`src/rtl/multi_matmul_sched.sv`:
```
// Job sequencer for a bank of matmul lanes: drives en/reset_acc,
// captures each lane's result on acc_done and drains them in lane order.
module multi_matmul_sched #(
  parameter int OUT_W           = 512,
  parameter int NUM_LANES       = 2,
  parameter int INNER_DIMENSION = 64,
  parameter int BLOCK_SIZE      = 2,
  parameter int TIMEOUT_CYCLES  = 1024,
  localparam int LW = (NUM_LANES > 1) ? $clog2(NUM_LANES) : 1
) (
  input  logic                 clk,
  input  logic                 rst_n,
  input  logic                 start,
  input  logic [NUM_LANES-1:0] lane_mask,
  input  logic                 in_valid,
  output logic                 in_ready,
  output logic                 mm_en,
  output logic                 mm_reset_acc,
  input  logic [NUM_LANES-1:0] mm_acc_done,
  input  logic [NUM_LANES-1:0] mm_systolic_finish,
  input  logic [OUT_W-1:0]     mm_out [NUM_LANES],
  output logic [OUT_W-1:0]     out_data,
  output logic [LW-1:0]        out_lane,
  output logic                 out_valid,
  input  logic                 out_ready,
  output logic                 out_last,
  output logic                 busy,
  output logic                 done,
  output logic                 err_timeout,
  output logic                 sys_finish_all
);
  localparam int NB = INNER_DIMENSION / BLOCK_SIZE;
  localparam int BW = $clog2(NB + 1);
  localparam int TW = $clog2(TIMEOUT_CYCLES + 1);

  typedef enum logic [2:0] {
    S_IDLE, S_CLEAR, S_FEED, S_WAIT, S_DRAIN, S_DONE
  } state_t;

  state_t               state_q, state_d;
  logic [NUM_LANES-1:0] mask_q, cap_q, cap_d, sf_q, hit;
  logic [OUT_W-1:0]     res_q [NUM_LANES];
  logic [BW-1:0]        beat_q;
  logic [TW-1:0]        to_q;
  logic [LW-1:0]        ptr_q, first_l, next_l, last_l;
  logic                 err_q, launch, capt, all_cap, to_hit;
  logic                 beat_acc, draining, hs;

  assign launch   = (state_q == S_IDLE) && start && (|lane_mask);
  assign capt     = (state_q == S_FEED) || (state_q == S_WAIT);
  assign hit      = capt ? (mm_acc_done & mask_q & ~cap_q) : '0;
  assign cap_d    = cap_q | hit;
  // Include this cycle's captures so WAIT exits without an extra cycle
  assign all_cap  = (cap_d & mask_q) == mask_q;
  assign to_hit   = to_q == TW'(TIMEOUT_CYCLES - 1);
  assign beat_acc = (state_q == S_FEED) && in_valid;
  assign draining = state_q == S_DRAIN;
  assign hs       = draining && out_ready;

  always_comb begin
    first_l = '0;
    next_l  = '0;
    last_l  = '0;
    for (int i = NUM_LANES - 1; i >= 0; i--)
      if (mask_q[i]) first_l = LW'(i);
    for (int i = NUM_LANES - 1; i >= 0; i--)
      if (mask_q[i] && (i > int'(ptr_q))) next_l = LW'(i);
    for (int i = 0; i < NUM_LANES; i++)
      if (mask_q[i]) last_l = LW'(i);
  end

  always_comb begin
    state_d = state_q;
    unique case (state_q)
      S_IDLE:  if (launch) state_d = S_CLEAR;
      S_CLEAR: state_d = S_FEED;
      S_FEED:
        if (beat_acc && (beat_q == BW'(NB - 1)))
          state_d = S_WAIT;
      S_WAIT:
        if (all_cap)     state_d = S_DRAIN;
        else if (to_hit) state_d = S_DONE;
      S_DRAIN: if (hs && (ptr_q == last_l)) state_d = S_DONE;
      S_DONE:  state_d = S_IDLE;
      default: state_d = S_IDLE;
    endcase
  end

  always_ff @(posedge clk or negedge rst_n) begin
    if (!rst_n) begin
      state_q <= S_IDLE;
      mask_q  <= '0;
      cap_q   <= '0;
      sf_q    <= '0;
      beat_q  <= '0;
      to_q    <= '0;
      ptr_q   <= '0;
      err_q   <= 1'b0;
      for (int i = 0; i < NUM_LANES; i++) res_q[i] <= '0;
    end else begin
      state_q <= state_d;
      if (launch) begin
        mask_q <= lane_mask;
        err_q  <= 1'b0;
      end
      if (state_q == S_CLEAR) begin
        cap_q  <= '0;
        sf_q   <= '0;
        beat_q <= '0;
        to_q   <= '0;
      end else begin
        cap_q <= cap_d;
        if (state_q != S_IDLE) sf_q <= sf_q | mm_systolic_finish;
        if (beat_acc) beat_q <= beat_q + 1'b1;
        if (state_q == S_WAIT) to_q <= to_q + 1'b1;
      end
      if ((state_q == S_WAIT) && !all_cap && to_hit) err_q <= 1'b1;
      if ((state_q == S_WAIT) && all_cap) ptr_q <= first_l;
      else if (hs)                        ptr_q <= next_l;
      for (int i = 0; i < NUM_LANES; i++)
        if (hit[i]) res_q[i] <= mm_out[i];
    end
  end

  assign in_ready       = state_q == S_FEED;
  assign mm_en          = beat_acc || (state_q == S_WAIT);
  assign mm_reset_acc   = state_q == S_CLEAR;
  assign busy           = (state_q == S_CLEAR) || (state_q == S_FEED) ||
                          (state_q == S_WAIT)  || draining;
  assign done           = state_q == S_DONE;
  assign err_timeout    = err_q;
  assign sys_finish_all = (|mask_q) && (&(sf_q | ~mask_q));
  assign out_valid      = draining;
  assign out_data       = draining ? res_q[ptr_q] : '0;
  assign out_lane       = draining ? ptr_q : '0;
  assign out_last       = draining && (ptr_q == last_l);
endmodule

```
`config.mk`:
```
export PLATFORM = asap7
export DESIGN_NAME = multi_matmul_sched
export DESIGN_NICKNAME = d
export VERILOG_FILES = /design/src/rtl/multi_matmul_sched.sv
export SDC_FILE = /design/constraint.sdc
export NUM_CORES = 2
export LEC_CHECK = 0
export BUFFER_PORTS_ARGS = -buffer_cell BUFx2_ASAP7_75t_R
export CORE_AREA = 1 1 51.5 51.7
export CORNER = TC
export DETAILED_ROUTE_END_ITERATION = 10
export DIE_AREA = 0 0 52.5 52.7
export GPL_ROUTABILITY_DRIVEN = 0
export PLACE_DENSITY_LB_ADDON = 0.12
export SLEW_MARGIN = 20
export SYNTH_ARGS = -nofsm -noshare
export SYNTH_HDL_FRONTEND = slang
export SYNTH_SLANG_ARGS = --single-unit
```
`constraint.sdc`:
```
# times in ps, capacitances in fF
create_clock -name clk -period 320 [get_ports clk]
set_input_delay 16 -clock clk [delete_from_list [all_inputs] [get_ports clk]]
set_output_delay 16 -clock clk [all_outputs]
set_load 5 [all_outputs]
```
Yosys cells after proc, flatten, opt, wreduce, memory -nomap -nowiden

Cells that the tools add are included.

Register bits: 1052
Input port bits: 1035
Output and inout port bits: 522
Word-level logic and storage cells: 91

$add $sub $neg: 2
Order comparisons: 2
Equality and inequality tests: 13
Mux-type cells: 26
Bitwise gates (word level): 9
Reductions and logical operators: 29

Operators by type and width:

| kind                                                                     | count |
|---|---|
| 512-bit two-way mux                                                      | 4 |
| 11-bit two-way mux                                                       | 2 |
| 3-bit two-way mux                                                        | 5 |
| 3-bit case mux with 5 select lines                                       | 1 |
| 1-bit logical AND                                                        | 12 |
| 6-bit two-way mux                                                        | 2 |
| 11-bit by 1-bit adder with 11-bit output (second input constant)         | 1 |
| 11-bit by 10-bit == test with 1-bit output (second input constant)       | 1 |
| 2-bit nonzero test                                                       | 5 |
| 1-bit two-way mux                                                        | 8 |
| 2-bit two-way mux                                                        | 4 |
| 6-bit by 1-bit adder with 6-bit output (second input constant)           | 1 |
| 2-bit bitwise AND                                                        | 3 |
| 3-bit by 2-bit == test with 1-bit output (second input constant)         | 2 |
| 3-bit == test (second input constant)                                    | 2 |
| 6-bit by 5-bit == test with 1-bit output (second input constant)         | 1 |
| 2-bit OR                                                                 | 3 |
| 1-bit logical OR                                                         | 5 |
| 2-bit by 1-bit inequality test with 1-bit output (second input constant) | 2 |
| 2-bit NOT                                                                | 2 |
| 4-bit AND reduction                                                      | 1 |
| 2-bit OR reduction                                                       | 2 |
| 3-bit by 1-bit == test with 1-bit output (second input constant)         | 1 |
| 3-bit logical NOT                                                        | 1 |
| other kinds (10)                                                         | 10 |

Depth between registers and ports, before layout

Depth in word-level cells: 10
Depth in mapped cells: 9
Depth with buffers taken out: 5

Least setup slack after synthesis

OpenSTA, ideal clock, no wires.

Kind: flip-flop to output port
Start point: register state_q[0]
End point: output port out_data[484]
Data arrival time: 288.0 ps
Slack: 16.0 ps
Cell stages (with the launch flop): 8
Buffers on the path: 3
Path through: DFFASRHQNx1 INVx1 OR3x1 INVx2 BUFx3 BUFx2 BUFx2 OA211x2

Word-level cells in the longest chain between the ends: 2

RTL lines:

| what                   | RTL line | text |
|---|---|---|
| from (decl)            | 40       | `state_t state_q, state_d;` |
| from (signal assigned) | 101      | `state_q <= state_d;` |
| 3-bit == test          | 57       | `assign draining = state_q == S_DRAIN;` |
| 512-bit two-way mux    | 134      | `assign out_data = draining ? res_q[ptr_q] : '0;` |
| to (decl)              | 22       | `output logic [OUT_W-1:0] out_data,` |

Every way passes these cells.

Worst setup path in the final report

Start point: register ptr_q
End point: output port out_data[510]

Word-level cells in the longest chain between the ends: 5

RTL lines:

| what                                                   | RTL line | text |
|---|---|---|
| from (decl)                                            | 45       | `logic [LW-1:0] ptr_q, first_l, next_l, last_l;` |
| from (signal assigned)                                 | 118      | `if ((state_q == S_WAIT) && all_cap) ptr_q <= first_l;` |
| from (signal assigned)                                 | 119      | `else if (hs) ptr_q <= next_l;` |
| 1-bit NOT with 2-bit output (not written as such)      | 134      |  |
| 512-bit two-way mux (not written as such) (3 in a row) | 134      |  |
| 512-bit two-way mux                                    | 134      |  |

Every way passes these cells. The select of a mux whose other input is x is not followed.

==> Flow_metrics.wiki <==
{| class="wikitable"
! Metric !! Value
|-
| Power density over the cells || ~17000 mW/mm^2
|-
| Seq/Total Area, Yosys || 51.7%
|-
| Gr usage total || 12.5%
|-
| Setup skew after layout || 10.2 ps
|-
| Die X-Extent || 52.5 um
|-
| Worst EP required || between 300 and 400 ps
|-
| Non-filler cells in the finished layout || between 10k and 15k
|-
| Number of distinct standard cells referenced by the synthesized netlist || 34
|-
| Length of routed M4 wiring || 4620 um
|-
| Initial cell density of the core || 30.3%
|-
| Share of cells above drive strength 1 || between 50% and 60%
|-
| Total standard cell area after synthesis || 772 um^2
|-
| I/O pin total || 1557
|-
| M2 Routed Length || 11000 um
|-
| Number of remaining DRC errors || 0
|-
| Clock Sink Count || 1052
|-
| Final critical-path required period || 412 ps
|-
| Largest area contributor in the synthesized netlist || DFFASRHQNx1_ASAP7_75t_R
|-
| Count of mapped cells out of synthesis || 5167
|-
| Area share of the leading cell type in the synthesized netlist || between 50% and 60%
|-
| Maximum vdd ir drop || 6.55 mV
|-
| Slack of the critical path || -91.9 ps
|-
| Count of port buffers added during placement || 1556
|-
| Final HPWL from detailed placement || approximately 24000 um
|-
| Global-route wire length before repair || 41400 um
|-
| Number of clock buffers inserted by TritonCTS || between 60 and 70
|-
| Vias in the first global route || 60.2k
|-
| Path depth of the worst reg2reg path || 9
|-
| Minimum hold slack || -26.2 ps
|-
| Least-Margin Pin Slew || 221 ps
|-
| Area added between synthesis and finish || 63.1%
|-
| Avg Cell Area, Syn || 0.149 um^2
|-
| Synth Register Bits || 1052
|-
| Number of core rows || 187
|-
| H-tree levels || 3
|-
| Biggest fanout along the worst timing path || 70
|-
| Capturing element type of the critical path || primary output
|-
| Upper clock frequency limit || 2430 MHz
|-
| Total congestion overflow after global routing || 0
|-
| Ratio of final minimum period to clock period || 129%
|-
| Failing checks || negative hold slack, negative setup slack
|-
| Clock latency on the worst-skew pair || 98 ps
|-
| Status || finished, violations left
|-
| Dominant cell by count in the synthesized netlist || DFFASRHQNx1_ASAP7_75t_R
|-
| WL M3 || 14800 um
|-
| Filler instances || 12.9k
|-
| Top routing layer used || M6
|-
| Largest net degree at the start of global routing || 82
|-
| Total of endpoints with negative setup slack in the final report || ~1.3k
|-
| Clock root cell || BUFx16f_ASAP7_75t_R
|-
| Leak || around 1000 nW
|-
| Final max-slew violation count || 0
|-
| TritonCTS clock tree || done
|-
| Clock slew at the register clock pins of the worst setup and hold paths || around 20 ps
|-
| Commonest cells in the netlist || DFFASRHQNx1_ASAP7_75t_R (1052), NOR2x1_ASAP7_75t_R (1028), AO21x1_ASAP7_75t_R (575)
|-
| Worst slew margin relative to its limit || about 31%
|-
| RSZ-0062 raised after global routing || true
|-
| Avg WL per Cell || 2.65 um
|-
| Critical R2R Launch || state_q[1]
|-
| Number of hold violations in the final report || 440
|-
| Launch point of the worst path || ptr_q
|-
| Number of instances on the worst hold path || 4
|-
| Category of the most critical setup path || reg2out
|-
| Count of vias placed by the detailed router || 79.3k
|-
| Critical path arrival || 396 ps
|-
| Reported max-cap violation count || 0
|-
| Critical Path Start Type || flip-flop
|-
| Asr flop ratio synth || 100%
|-
| Leading cell types by total area after synthesis || DFFASRHQNx1_ASAP7_75t_R (52%), NOR2x1_ASAP7_75t_R (12%), OA211x2_ASAP7_75t_R (7.7%)
|-
| Chip height || roughly 53 um
|-
| Area of the die || 0.00277 mm^2
|-
| Count of antenna diodes in the layout || 0
|-
| Pre-CTS setup slack || 1.40 ps
|-
| 1st-iter DRT viols || 1649
|-
| Predominant post-synthesis flop cell || DFFASRHQNx1_ASAP7_75t_R
|-
| Vias per std cell || around 6.6
|-
| Buffer levels on the longest clock path || 3
|-
| Core Box Area || roughly 0.0025 mm^2
|-
| Worst min-delay path class || in2reg
|-
| Yosys warnings || 1
|-
| Total detailed-routing wirelength || 32100 um
|-
| Residual antenna-violating net count after detailed routing || 0
|-
| Placed Cells || ~8.2k
|-
| Detailed-router iteration count before antenna repair || 4
|-
| Final nets || roughly 13k
|-
| Min-delay src || mm_out[284]
|}
==> state kept, by name, indices dropped and copies added, names as in the netlist, 2 cells and up <==
signal / cells
res_q: 1024
to_q: 11
beat_q: 6
state_q: 3
cap_q: 2
mask_q: 2
sf_q: 2
==> placed cells by master, fill, tap and decap left out, types with 17 or more instances in the layout <==
cell                     count
BUFx2_ASAP7_75t_R         5069
DFFASRHQNx1_ASAP7_75t_R   1052
TIEHIx1_ASAP7_75t_R       1052
NOR2x1_ASAP7_75t_R        1028
AO21x1_ASAP7_75t_R         575
INVx1_ASAP7_75t_R          532
NAND2x1_ASAP7_75t_R        516
OA211x2_ASAP7_75t_R        512
AO21x2_ASAP7_75t_R         460
BUFx6f_ASAP7_75t_R         225
BUFx3_ASAP7_75t_R          211
BUFx24_ASAP7_75t_R          60
BUFx4f_ASAP7_75t_R          43
BUFx12f_ASAP7_75t_R         33
BUFx10_ASAP7_75t_R          17
==> stage by stage <==
| step | hold slack [ps] | util [%] | instance area (um^2) | total power [W] | setup TNS, ps |
|---|---|---|---|---|---|
| 2_1_floorplan | -5.16 | - | 818 | 0.0151 | 0 |
| 3_3_place_gp | 20.4 | 36.9 | 939 | 0.0168 | -2.33 |
| 3_5_place_dp | 18.8 | 36.9 | 939 | 0.0168 | 0 |
| 4_1_cts | -77.9 | 43.5 | 1110 | 0.0212 | -52547 |
| 5_1_grt | -36.4 | 49.4 | 1260 | 0.0224 | -63387 |
| 6_report | -26.2 | 49.4 | 1260 | 0.0218 | -47014 |
==> critical path, stage by stage (launching register included) <==
cell and delay, ps:
DFFASRHQNx1_ASAP7_75t_R 77, BUFx10_ASAP7_75t_R 42, BUFx12f_ASAP7_75t_R 29, NAND2x2_ASAP7_75t_R 33, OA211x2_ASAP7_75t_R 41, BUFx3_ASAP7_75t_R 30
==> area by class of cell <==
type / count / area [um^2] / area share (%)
clock buffers: 96 / 32.7 / 2.60
clock inverters: 19 / 2.25 / 0.178
well taps: 563 / 16.4 / 1.30
multi-input cells: 3175 / 302 / 24.0
tie cells: 1052 / 46.0 / 3.66
flip-flops and latches: 1052 / 399 / 31.7
inverters: 535 / 23.6 / 1.88
repair buffers: 5587 / 437 / 34.7
==> power breakdown <==
part | switching (W) | internal [W] | leakage [nW]
clock network | 0.00153 | 0.00230 | 54.5
logic | 0.00459 | 0.00498 | 780
registers | 0.00167 | 0.00672 | 182
total | 0.00779 | 0.0140 | 1020
==> cells by family after synthesis <==
kind of cell	synth area share (%)
and+or+nand+nor	18.1
AOI/OAI and AO/OA	20.8
xor gates and xnor gates	0.146
buffers and inverters	9.25
DFF	51.7
other	0.00567
==> metal layers <==
metal / up-vias / global-route usage, %
M4: 1156 / 7.13
M2: 43400 / 27.4
M1: 28300 / -
M5: 14 / 4.37
M3: 6452 / 23.3
M6: 0 / 0
M7: - / 0
==> timing repair <==
item / CTS / global route
resized for setup: 286 / 146
hold buffers: 1677 / 2015
endpoints found under the setup margin: 523 / 1427
setup buffers: 9 / 5
endpoints found under the hold margin: 1295 / 1031
pin swaps: 36 / 39
gates cloned: 9 / 2
==> worst paths after layout <==
path | slack, ps | end
min in group asynchronous | 25 | res_q[324]
hold reg to reg | 58 | err_timeout
setup reg to reg | -23 | res_q[855]
setup / recovery | -92 | out_data[510]
hold / removal | -26 | res_q[284]
max in group asynchronous | 128 | res_q[733]
(Power assumes the default switching activity.)
